## src/rtl/key_sequencer.sv

```systemverilog
`timescale 1ns/1ps
`default_nettype none
// ============================================================================
//  Module      : key_sequencer
//  Description : Turns keypad key codes into {A, B, op} arithmetic requests,
//                chains results back into A and drives display/error.
//  Revision    : 1.0 - initial release
// ============================================================================
module key_sequencer #(
    parameter int WIDTH = 16
) (
    input  logic             clk,
    input  logic             rst,
    input  logic [4:0]       i_key_data,
    input  logic             i_key_valid,
    output logic             o_key_ready,
    output logic [WIDTH-1:0] o_op_a,
    output logic [WIDTH-1:0] o_op_b,
    output logic [1:0]       o_op_code,
    output logic             o_op_valid,
    input  logic             i_op_ready,
    input  logic [WIDTH-1:0] i_result,
    input  logic             i_result_valid,
    input  logic             i_result_error,
    output logic [WIDTH-1:0] o_display,
    output logic             o_error
);

    localparam logic [2:0] S_A     = 3'd0;
    localparam logic [2:0] S_OP    = 3'd1;
    localparam logic [2:0] S_B     = 3'd2;
    localparam logic [2:0] S_ISSUE = 3'd3;
    localparam logic [2:0] S_WAIT  = 3'd4;
    localparam logic [2:0] S_ERR   = 3'd5;

    logic [2:0]       r_state, w_state_nx;
    logic [WIDTH-1:0] r_a, w_a_nx;
    logic [WIDTH-1:0] r_b, w_b_nx;
    logic [1:0]       r_op, w_op_nx;
    logic [1:0]       r_next_op, w_next_op_nx;
    logic             r_chain, w_chain_nx;
    logic             r_a_is_result, w_a_is_result_nx;
    logic [WIDTH-1:0] r_display, w_display_nx;
    logic             r_error;
    logic             r_op_valid;

    logic             w_fire;
    logic             w_is_digit;
    logic             w_is_ac;
    logic             w_is_arith;
    logic             w_is_eq;
    logic [WIDTH-1:0] w_digit;
    logic [1:0]       w_fop;

    assign o_key_ready = (r_state != S_ISSUE) && (r_state != S_WAIT);
    assign w_fire      = i_key_valid && o_key_ready;
    assign w_is_digit  = ~i_key_data[4];
    assign w_is_ac     = (i_key_data[4:3] == 2'b10) && (i_key_data[2:0] == 3'd0);
    assign w_is_arith  = (i_key_data[4:3] == 2'b10) && (i_key_data[2:0] >= 3'd1)
                         && (i_key_data[2:0] <= 3'd4);
    assign w_is_eq     = (i_key_data[4:3] == 2'b10) && (i_key_data[2:0] == 3'd5);
    assign w_digit     = {{(WIDTH-4){1'b0}}, i_key_data[3:0]};
    // Function codes 1..4 map onto op codes 0..3; code 4 wraps to 3 in 2 bits.
    assign w_fop       = i_key_data[1:0] - 2'd1;

    // Shift a digit in only while the top nibble is empty; otherwise drop it.
    function automatic logic [WIDTH-1:0] f_append(input logic [WIDTH-1:0] acc,
                                                  input logic [3:0] d);
        if (acc[WIDTH-1:WIDTH-4] == 4'd0)
            f_append = {acc[WIDTH-5:0], d};
        else
            f_append = acc;
    endfunction

    always_comb begin
        w_state_nx       = r_state;
        w_a_nx           = r_a;
        w_b_nx           = r_b;
        w_op_nx          = r_op;
        w_next_op_nx     = r_next_op;
        w_chain_nx       = r_chain;
        w_a_is_result_nx = r_a_is_result;
        w_display_nx     = '0;

        case (r_state)
            S_A: begin
                if (w_fire && w_is_digit) begin
                    if (r_a_is_result) begin
                        w_a_nx           = w_digit;
                        w_a_is_result_nx = 1'b0;
                    end else begin
                        w_a_nx = f_append(r_a, i_key_data[3:0]);
                    end
                end else if (w_fire && w_is_arith) begin
                    w_op_nx          = w_fop;
                    w_a_is_result_nx = 1'b0;
                    w_state_nx       = S_OP;
                end
            end
            S_OP: begin
                if (w_fire && w_is_digit) begin
                    w_b_nx     = w_digit;
                    w_state_nx = S_B;
                end else if (w_fire && w_is_arith) begin
                    w_op_nx = w_fop;
                end
            end
            S_B: begin
                if (w_fire && w_is_digit) begin
                    w_b_nx = f_append(r_b, i_key_data[3:0]);
                end else if (w_fire && w_is_arith) begin
                    w_next_op_nx = w_fop;
                    w_chain_nx   = 1'b1;
                    w_state_nx   = S_ISSUE;
                end else if (w_fire && w_is_eq) begin
                    w_chain_nx = 1'b0;
                    w_state_nx = S_ISSUE;
                end
            end
            S_ISSUE: begin
                if (i_op_ready)
                    w_state_nx = S_WAIT;
            end
            S_WAIT: begin
                if (i_result_valid) begin
                    if (i_result_error) begin
                        w_state_nx = S_ERR;
                    end else begin
                        w_a_nx = i_result;
                        w_b_nx = '0;
                        if (r_chain) begin
                            w_op_nx    = r_next_op;
                            w_state_nx = S_OP;
                        end else begin
                            w_a_is_result_nx = 1'b1;
                            w_state_nx       = S_A;
                        end
                    end
                end
            end
            S_ERR: ;
            default: w_state_nx = S_A;
        endcase

        // AC wins in every state that accepts keys, including S_ERR.
        if (w_fire && w_is_ac) begin
            w_a_nx           = '0;
            w_b_nx           = '0;
            w_op_nx          = 2'd0;
            w_next_op_nx     = 2'd0;
            w_a_is_result_nx = 1'b0;
            w_state_nx       = S_A;
        end

        case (w_state_nx)
            S_A, S_OP:              w_display_nx = w_a_nx;
            S_B, S_ISSUE, S_WAIT:   w_display_nx = w_b_nx;
            default:                w_display_nx = '0;
        endcase
    end

    always_ff @(posedge clk) begin
        if (rst) begin
            r_state       <= S_A;
            r_a           <= '0;
            r_b           <= '0;
            r_op          <= 2'd0;
            r_next_op     <= 2'd0;
            r_chain       <= 1'b0;
            r_a_is_result <= 1'b0;
            r_display     <= '0;
            r_error       <= 1'b0;
            r_op_valid    <= 1'b0;
        end else begin
            r_state       <= w_state_nx;
            r_a           <= w_a_nx;
            r_b           <= w_b_nx;
            r_op          <= w_op_nx;
            r_next_op     <= w_next_op_nx;
            r_chain       <= w_chain_nx;
            r_a_is_result <= w_a_is_result_nx;
            r_display     <= w_display_nx;
            r_error       <= (w_state_nx == S_ERR);
            r_op_valid    <= (w_state_nx == S_ISSUE);
        end
    end

    assign o_op_a     = r_a;
    assign o_op_b     = r_b;
    assign o_op_code  = r_op;
    assign o_op_valid = r_op_valid;
    assign o_display  = r_display;
    assign o_error    = r_error;

endmodule
`default_nettype wire

```

## config.mk

```make
export PLATFORM = ihp-sg13g2
export DESIGN_NAME = key_sequencer
export DESIGN_NICKNAME = d
export VERILOG_FILES = /design/src/rtl/key_sequencer.sv
export SDC_FILE = /design/constraint.sdc
export NUM_CORES = 1
export LEC_CHECK = 0
export BUFFER_PORTS_ARGS = -buffer_cell sg13g2_buf_1
export CORE_ASPECT_RATIO = 0.7
export CORE_UTILIZATION = 49
export CTS_CLUSTER_DIAMETER = 50
export DETAILED_ROUTE_END_ITERATION = 12
export GPL_TIMING_DRIVEN = 0
export PLACE_DENSITY = 0.78
export SLEW_MARGIN = 25
export SYNTH_ARGS = -nofsm -noshare
export SYNTH_HDL_FRONTEND = slang
export SYNTH_SLANG_ARGS = --single-unit
```

## constraint.sdc

```tcl
create_clock -name clk -period 1.3 [get_ports clk]
set_clock_uncertainty 0.15 [all_clocks]
set_input_delay 0.065 -clock clk [delete_from_list [all_inputs] [get_ports clk]]
set_output_delay 0.065 -clock clk [all_outputs]
set_load 0.02 [all_outputs]
```

==> flow_metrics.py, run 1 <==
metrics = {
    "sta": {
        "period_share": 1.26,
        "hold_viol_final": 0,
        "min_period_ns": 1.64,
        "final_max_slew_viol_count": 0,
        "fmax_mhz": 610,
        "fin_ws_ns": -0.340,
        "slew_headroom": 0.889,
        "rsz0062_at_grt": "true",
        "drv_fanout": 1,
        "whs_ns": 0.0573,
        "setup_violations": 60,
        "fin_tns_setup_ns": -11.55,
        "worst_pin_slew_ns": 0.278,
    },
    "global_route": {
        "grt_start_max_net_pins": 17,
        "grt_overflow_total": 0,
        "antenna_found_initial": 0,
        "grt.total_usage": 0.125,
        "grt_pass1_wl_um": 27200,
        "grt_pass1_vias": 3594,
    },
    "die": {
        "dieArea_um2": 19700,
        "fp.dieH_um": 123,
        "die_x_um": 160,
        "initial_utilization": 0.520,
        "rows": 22,
        "io_pins": 80,
        "core_um2": 10400,
        "num_tap_cells": 0,
    },
    "setup_path": {
        "r2r_start": "r_state[2]",
        "critPathMaxFanout": 8,
        "cp-end-kind": "register",
        "ff2ff_setup_slack_ns": -0.34,
        "worstReg2RegEnd": "o_display[7]",
        "worstPathCellList": "or3_1 -> nor4_2 -> buf_2 -> buf_8 -> a22oi_1 -> o21ai_1 -> nand2_1 -> a21oi_2",
        "crit_slowest_cell": "dfrbpq_2",
        "cp.required_ns": 1.35,
        "cp_top_family": "simple AND/OR/NAND/NOR gates",
        "reg2regPathDepth": 8,
        "cp.arrival_ns": 1.69,
        "worst-path-buf-inv": 2,
        "worstSetupPathType": "reg2reg",
        "cpPeakStageDelay_ns": 0.23,
        "crit_start": "r_state[2]",
        "cp-start-kind": "register",
        "worstSetupPathDepth": 8,
    },
    "pwr": {
        "switching_share": 0.185,
        "power.density_nw_per_um2": 504,
        "peakVddDrop_mv": 12.0,
        "p_leak_nw": 183,
        "pwr-share-clk": 0.363,
        "internal-power_mw": 3.71,
        "pwr-share-seq": 0.549,
        "power_switching_mw": 0.842,
        "pwr-share-comb": 0.088,
    },
    "detailed_routing": {
        "routedWlPerCell_um": 34.7,
        "ant_nets": 0,
        "wl_um": 21100,
        "route.detailed.drc": 0,
        "first_pass_iters": 5,
        "vias_per_cell": 6.45,
        "num_vias": 3920,
        "drt_iter0_markers": 487,
    },
    "synth": {
        "yosysWarnings": 1,
        "avgSynthCellArea_um2": 16.8,
        "yosysSeqAreaShare": 0.536,
        "synthFlopType": "dfrbpq_1",
        "synthDistinctLibCells": 31,
        "postSynthCellCount": 322,
        "synth_area_um2": 5390,
        "ys_seq_elements": 59,
    },
    "clock_network": {
        "cts_tree": "done",
        "cts_buffer_depth": 2,
        "path_clk_slew_ns": 0.04,
        "clock_latency_ns": 0.33,
        "cts_root_buf": "buf_4",
        "cts_sinks": 59,
        "htreeDepth": 4,
        "cts_buffers": 17,
    },
    "outcome": {
        "outcome": "finished, violations left",
        "failed_checks": "fanout limit, setup timing",
    },
    "hold_path": {
        "hold_start": "i_key_data[4]",
        "hold_depth": 6,
        "hold_class": "in2reg",
        "holdPathEnd": "r_chain",
    },
    "cells_and_area": {
        "nFillCells": 309,
        "final_common_cell": "buf_1",
        "syn2layout_area_growth_pct": 67.4,
        "final_cell_mix": "132 x buf_1, 59 x tiehi, 52 x dfrbpq_1",
        "final_nets": 622,
        "layout-drive-gt1-share": 0.260,
        "n_antenna_cell": 0,
    },
    "run": {
        "maxCapViolations": 0,
    },
    "placement": {
        "io_buffers": 79,
        "dp_hpwl_um": 10700,
        "gp_congestion": 0.515,
    },
}
worst max-delay path by stage:
| stage | endpoint |
|---|---|
| finish | o_display[7] |
| floorplan | o_display[10] |
| global placement | o_display[13] |
| CTS | o_display[14] |
| detailed placement | o_display[13] |
| global route | o_display[0] |
per-stage QoR:
stage | instances | area [um^2] | util | setup slack (ns) | power (mW)
floorplan | 380 | 5860 | - | -0.0511 | 2.64
global placement | 459 | 6430 | 0.620 | -0.471 | 2.71
detailed placement | 477 | 6560 | 0.633 | -0.700 | 2.72
CTS | 587 | 8620 | 0.831 | -0.185 | 4.43
global route | 608 | 9030 | 0.870 | -0.378 | 4.65
finish | 608 | 9030 | 0.870 | -0.340 | 4.55
kinds of logic (layout without fill, tap and decap cells):
logic type                after synthesis  after routing  synth area share
other                                   1             59           0.00135
buffers and inverters                  27            255            0.0444
xor gates and xnor gates                1              1           0.00269
DFF                                    59             59             0.536
AOI/OAI and AO/OA                      88             88             0.167
and+or+nand+nor                       144            144             0.242
muxes                                   2              2           0.00673
final cells by class:
class,instances,area [um^2],area share
Tie cell,59,428,0.0474
Multi-Input combinational cell,235,2520,0.279
Clock buffer,27,464,0.0514
Clock inverter,5,27.2,0.00301
Sequential cell,59,2900,0.321
Inverter,10,72.6,0.00804
Timing Repair Buffer,198,2260,0.250
Buffer,15,359,0.0398
worst reg2reg max path, stage by stage (launching register included):
cell and delay (ns):
dfrbpq_2 0.23, or3_1 0.23, nor4_2 0.23, buf_2 0.16, buf_8 0.09, a22oi_1 0.08, o21ai_1 0.11, nand2_1 0.15
a21oi_2 0.10
power groups by stage:
stage          Combinational, mW  Clock (mW)  Sequential [mW]
2_1_floorplan              0.111           0             2.53
3_3_place_gp               0.188           0             2.52
3_5_place_dp               0.200           0             2.52
4_1_cts                    0.334        1.60             2.50
5_1_grt                    0.419        1.73             2.50
6_report                   0.400        1.65             2.50
routing by layer:
layer | GRT usage | part of all wire | vias to the layer above | wire (um)
Metal1 | - | - | 1675 | -
Metal2 | 0.311 | 0.44 | 1823 | 9230
Metal3 | 0.190 | 0.42 | 396 | 8830
Metal4 | 0.0158 | 0.14 | 26 | 2910
Metal5 | 0 | 0.0054 | - | 114
Yosys cell counts, types with 8 or more instances:
library cell   n  share of area
a22oi_1       29          0.058
nor2b_1       25          0.042
nand2_1       22          0.030
o21ai_1       23          0.039
nor3_1         9          0.015
nor2_1        29          0.039
inv_1         10          0.010
and2_1         8          0.013
buf_2          8          0.013
dfrbpq_1      59           0.54
nand2b_1      27          0.045
a21oi_1       26          0.044
state kept, by name, summed over array words and instances (netlist names):
name,flops
r_next_op,2
o_display,16
o_op_code,2
r_state,3
r_a_is_result,1
o_op_a,16
r_chain,1
o_error,1
o_op_valid,1
o_op_b,16
timing repair:
action	CTS	global route
setup endpoints to repair	57	60
pin swaps	63	32
hold buffers	28	0
gates resized for setup	111	53
endpoints found under the hold margin	48	0
setup buffers	57	24
Note: power is estimated with default switching activity, not from simulation.
==> inputs of run 2 (changes only) <==
Settings changed: SETUP_SLACK_MARGIN set to 0.4.
==> flow_metrics.py, run 2 (synthesis gave the netlist of run 1 again) <==
metrics = {
    "placement": {
        "dp_cells": 477,
        "dp_hpwl_um": 10900,
        "gp_congestion": 0.516,
        "io_buffers": 79,
    },
    "die": {
        "initial_utilization": 0.520,
        "die_x_um": 160,
        "core_um2": 10400,
        "num_tap_cells": 0,
        "dieArea_um2": 19700,
        "io_pins": 80,
        "fp.dieH_um": 123,
        "rows": 22,
    },
    "global_route": {
        "use_metal2": 0.331,
        "metal3_usage": 0.202,
        "grt_pass1_wl_um": 29400,
        "grt_start_max_net_pins": 17,
        "antenna_found_initial": 0,
        "global_route.usage.metal4": 0.0297,
        "grt.total_usage": 0.136,
        "grt_pass1_vias": 3843,
        "grt_overflow_total": 0,
        "busiest_layer": "Metal2",
    },
    "setup_path": {
        "reg2regPathDepth": 13,
        "cp.arrival_ns": 1.80,
        "crit_slowest_cell": "dfrbpq_2",
        "worst-path-buf-inv": 7,
        "crit_start": "r_state[2]",
        "cp_top_family": "buffers and inverters",
        "ff2ff_setup_slack_ns": -0.45,
        "worstSetupPathDepth": 13,
        "cp-end-kind": "register",
        "cp_common_cell": "buf_1",
        "critPathMaxFanout": 7,
        "cpPeakStageDelay_ns": 0.26,
        "cp.required_ns": 1.36,
        "crit_path_end": "o_display[15]",
        "worstReg2RegEnd": "o_display[15]",
        "worstSetupPathType": "reg2reg",
        "worstPathCellList": "nand2b_2 -> nor4_2 -> buf_1 -> buf_1 -> buf_1 -> buf_1 -> buf_1 -> buf_1 -> buf_2 -> a22oi_1 -> o21ai_1 -> a22oi_1 -> nor2_1",
        "r2r_start": "r_state[2]",
        "cp-start-kind": "register",
    },
    "detailed_routing": {
        "routedWlPerCell_um": 38.9,
        "drt_iter0_markers": 530,
        "vias_per_cell": 6.89,
        "first_pass_iters": 5,
        "ant_nets": 0,
        "route.detailed.drc": 0,
        "num_vias": 4371,
        "wl_um": 24700,
    },
    "cells_and_area": {
        "final_common_cell": "buf_1",
        "seq_area_um2": 2950,
        "final_nets": 648,
        "final_cell_mix": "117 x buf_1, 72 x buf_8, 59 x tiehi",
        "nFillCells": 151,
        "multiInputGateArea_um2": 2570,
        "post-route-util": 0.959,
        "syn2layout_area_growth_pct": 84.5,
        "layout-drive-gt1-share": 0.372,
        "n_antenna_cell": 0,
        "instances_no_fill": 634,
    },
    "pwr": {
        "power.density_nw_per_um2": 465,
        "p_leak_nw": 173,
        "peakVddDrop_mv": 9.65,
    },
    "hold_path": {
        "hold_class": "in2reg",
    },
    "sta": {
        "final_max_slew_viol_count": 0,
        "fmax_mhz": 573,
        "slew_headroom": 0.849,
        "rsz0062_at_grt": "true",
        "worst_pin_slew_ns": 0.379,
        "fin_ws_ns": -0.446,
        "setup_violations": 60,
        "min_period_ns": 1.75,
        "period_share": 1.34,
        "whs_ns": -0.0399,
        "drv_fanout": 1,
        "hold_viol_final": 2,
    },
    "clock_network": {
        "cts_tree": "done",
        "cts_sinks": 59,
        "path_clk_slew_ns": 0.03,
        "clock_latency_ns": 0.34,
        "cts_buffers": 17,
        "cts_root_buf": "buf_4",
        "htreeDepth": 4,
        "ctsHoldBuffers": 24,
        "cts_buffer_depth": 2,
    },
    "outcome": {
        "failed_checks": "hold timing, fanout limit, setup timing",
        "outcome": "finished, violations left",
    },
    "run": {
        "maxCapViolations": 0,
    },
}
==> run 2: changes by cell type in the layout (fill, tap and decap cells not counted), moves of 12 or more <==
cell	change
dfrbpq_2	+24
dfrbpq_1	-24
buf_2	+12
buf_1	-15
buf_8	+33
==> run 2: worst min path at each step <==
stage                   end  depth (start not counted)      startpoint  slack (ns)
2_1_floorplan     o_op_b[2]                          1             rst       -0.03
3_3_place_gp   o_op_code[0]                          2    o_op_code[0]        0.13
3_5_place_dp     o_op_valid                          2             rst        0.10
4_1_cts             o_error                          5  i_result_valid       -0.11
5_1_grt             o_error                          5  i_result_valid       -0.06
6_report            o_error                          5  i_result_valid       -0.04
==> run 2: where the power goes <==
group	switching (mW)	total, mW	internal [mW]
clock network	0.660	1.69	1.03
registers	0.0145	2.51	2.49
logic	0.222	0.438	0.216
total	0.896	4.63	3.73
==> run 2: routing by layer <==
metal   vias up  part of all wire  routed length, um
Metal1     1724                 -                  -
Metal2     2040              0.42              10400
Metal3      580              0.40               9810
Metal4       27              0.17               4280
Metal5        -            0.0076                188
==> run 2: area by class of cell <==
type | count | share of cell area
plain buffers | 17 | 0.0379
clock buffers | 27 | 0.0467
clock inverters | 5 | 0.00273
inverters | 10 | 0.00656
multi-input cells | 235 | 0.258
flip-flops and latches | 59 | 0.296
tie cells | 59 | 0.0430
repair buffers | 222 | 0.309
==> run 2: through the flow <==
step	hold WS [ns]	cell area, um^2	TNS, ns	power (mW)	setup WS, ns
2_1_floorplan	-0.0323	5930	-0.358	2.65	-0.0511
6_report	-0.0399	9950	-18.09	4.63	-0.446
3_5_place_dp	0.104	6630	-22.64	2.73	-0.699
4_1_cts	-0.108	9040	-8.50	4.43	-0.243
5_1_grt	-0.0576	9950	-20.51	4.73	-0.492
3_3_place_gp	0.130	6500	-13.04	2.72	-0.400
==> run 2: timing repair <==
| action | in CTS | in global routing |
|---|---|---|
| gates resized for setup | 159 | 117 |
| pin swaps | 68 | 58 |
| hold endpoints to repair | 49 | 2 |
| cloned | 0 | 0 |
| setup endpoints to repair | 76 | 96 |
| setup buffers | 70 | 31 |
==> run 2: tightest hold or removal path, delay by kind of cell <==
kind | cells | cell delay, ns
buf+inv | 1 | 0.08
compound gates | 3 | 0.23
simple gates | 1 | 0.05
==> inputs of run 3 (changes only) <==
--- a/constraint.sdc
+++ b/constraint.sdc
@@ -4,2 +4,2 @@
 set_output_delay 0.065 -clock clk [all_outputs]
-set_load 0.02 [all_outputs]
+set_load 0.01 [all_outputs]
==> flow_metrics.py, run 3 (synthesis gave the netlist of run 1 again) <==
metrics = {
    "die": {
        "core_um2": 10400,
        "initial_utilization": 0.520,
        "num_tap_cells": 0,
        "rows": 22,
        "die_x_um": 160,
        "dieArea_um2": 19700,
        "io_pins": 80,
        "fp.dieH_um": 123,
    },
    "setup_path": {
        "crit_start": "r_state[0]",
        "cp-end-kind": "register",
        "cp.required_ns": 1.36,
        "cp.arrival_ns": 1.84,
        "worstSetupPathType": "reg2reg",
        "cp-start-kind": "register",
        "worstPathCellList": "buf_1 -> nand2b_1 -> o21ai_1 -> buf_1 -> a21oi_2 -> buf_8 -> buf_16 -> a22oi_1 -> nand2b_1 -> a21oi_2",
        "crit_slowest_cell": "dfrbpq_2",
        "worst-path-buf-inv": 4,
        "cp_top_family": "compound AO/OA/AOI/OAI gates",
        "r2r_start": "r_state[0]",
        "cpPeakStageDelay_ns": 0.23,
        "critPathMaxFanout": 8,
    },
    "placement": {
        "dp_hpwl_um": 10700,
        "io_buffers": 79,
        "placed_cell_area_um2": 6760,
        "gp_congestion": 0.521,
        "dp_cells": 477,
    },
    "cells_and_area": {
        "final_common_cell": "buf_1",
        "post-route-util": 0.902,
        "n_antenna_cell": 0,
        "instances_no_fill": 618,
        "syn2layout_area_growth_pct": 73.6,
        "layout-drive-gt1-share": 0.374,
        "final_cell_mix": "111 x buf_1, 59 x tiehi, 53 x buf_2",
        "fin_area_um2": 9360,
        "final_nets": 632,
    },
    "hold_path": {
        "hold_class": "in2reg",
        "hold_start": "i_result_valid",
    },
    "pwr": {
        "p_leak_nw": 176,
        "peakVddDrop_mv": 10.2,
        "power.density_nw_per_um2": 486,
    },
    "sta": {
        "worst_pin_slew_ns": 0.306,
        "fin_tns_setup_ns": -15.98,
        "rsz0062_at_grt": "true",
        "hold_viol_final": 2,
        "fin_ws_ns": -0.477,
        "drv_fanout": 1,
        "slew_headroom": 0.878,
        "fmax_mhz": 563,
        "setup_violations": 60,
        "whs_ns": -0.00913,
        "final_max_slew_viol_count": 0,
        "period_share": 1.37,
        "min_period_ns": 1.78,
    },
    "global_route": {
        "grt_pass1_vias": 3522,
        "use_metal2": 0.306,
        "busiest_layer": "Metal2",
        "grt.total_usage": 0.123,
        "grt_start_max_net_pins": 17,
        "grt_overflow_total": 0,
        "global_route.usage.metal4": 0.0185,
        "antenna_found_initial": 0,
        "metal3_usage": 0.183,
        "grt_pass1_wl_um": 26600,
    },
    "clock_network": {
        "cts_buffers": 17,
        "cts_buffer_depth": 2,
        "path_clk_slew_ns": 0.03,
        "cts_root_buf": "buf_4",
        "ctsHoldBuffers": 25,
        "cts_sinks": 59,
        "cts_tree": "done",
        "clock_latency_ns": 0.34,
        "htreeDepth": 4,
    },
    "detailed_routing": {
        "vias_per_cell": 6.54,
        "drt_iter0_markers": 596,
        "wl_um": 21600,
        "num_vias": 4039,
        "first_pass_iters": 4,
        "ant_nets": 0,
        "routedWlPerCell_um": 35.0,
        "route.detailed.drc": 0,
    },
    "outcome": {
        "failed_checks": "hold timing, fanout limit, setup timing",
        "outcome": "finished, violations left",
    },
    "run": {
        "maxCapViolations": 0,
    },
}
## run 3: what timing repair did
action	4_1_cts	5_1_grt
setup buffers	53	31
pin swaps	44	43
gates resized for setup	110	105
setup endpoints to repair	60	90
endpoints found under the hold margin	47	3
## run 3: worst reg2reg max path, stage delays in order (launching register included)
cell	delay (ns)
dfrbpq_2	0.23
buf_1	0.10
nand2b_1	0.13
o21ai_1	0.20
buf_1	0.14
a21oi_2	0.11
buf_8	0.12
buf_16	0.08
a22oi_1	0.16
nand2b_1	0.15
a21oi_2	0.08
## run 3: final cells by class
| class | count | area (um^2) |
|---|---|---|
| Clock buffer | 27 | 464 |
| Inverter | 10 | 61.7 |
| Timing Repair Buffer | 206 | 2450 |
| Tie cell | 59 | 428 |
| Fill cell | 264 | 1020 |
| Sequential cell | 59 | 2940 |
| Multi-Input combinational cell | 235 | 2600 |
| Buffer | 17 | 394 |
| Clock inverter | 5 | 27.2 |
## run 3: metal layers
layer | share of wire | routed length (um) | up-vias
Metal5 | 0.0044 | 94 | -
Metal4 | 0.15 | 3250 | 19
Metal3 | 0.41 | 8760 | 433
Metal2 | 0.44 | 9510 | 1894
Metal1 | - | - | 1693
## run 3: stage by stage
| stage | worst slack, ns | power, mW |
|---|---|---|
| CTS | -0.215 | 4.43 |
| global route | -0.521 | 4.66 |
| floorplan | -0.0511 | 2.66 |
| finish | -0.477 | 4.55 |
| global placement | -0.384 | 2.72 |
| detailed placement | -0.655 | 2.74 |
## run 3: worst paths after layout
path,end,slack [ns],depth (start not counted)
min,o_error,-0.009,5
max,o_display[0],-0.48,10
min reg2reg,r_next_op[1],0.17,2
max reg2reg,o_display[0],-0.48,10
## run 3: report_power, final
group	internal (mW)	switching (mW)	total (mW)
sequential	2.49	0.0117	2.50
combinational	0.197	0.204	0.401
clock	1.02	0.622	1.65
total	3.71	0.837	4.55
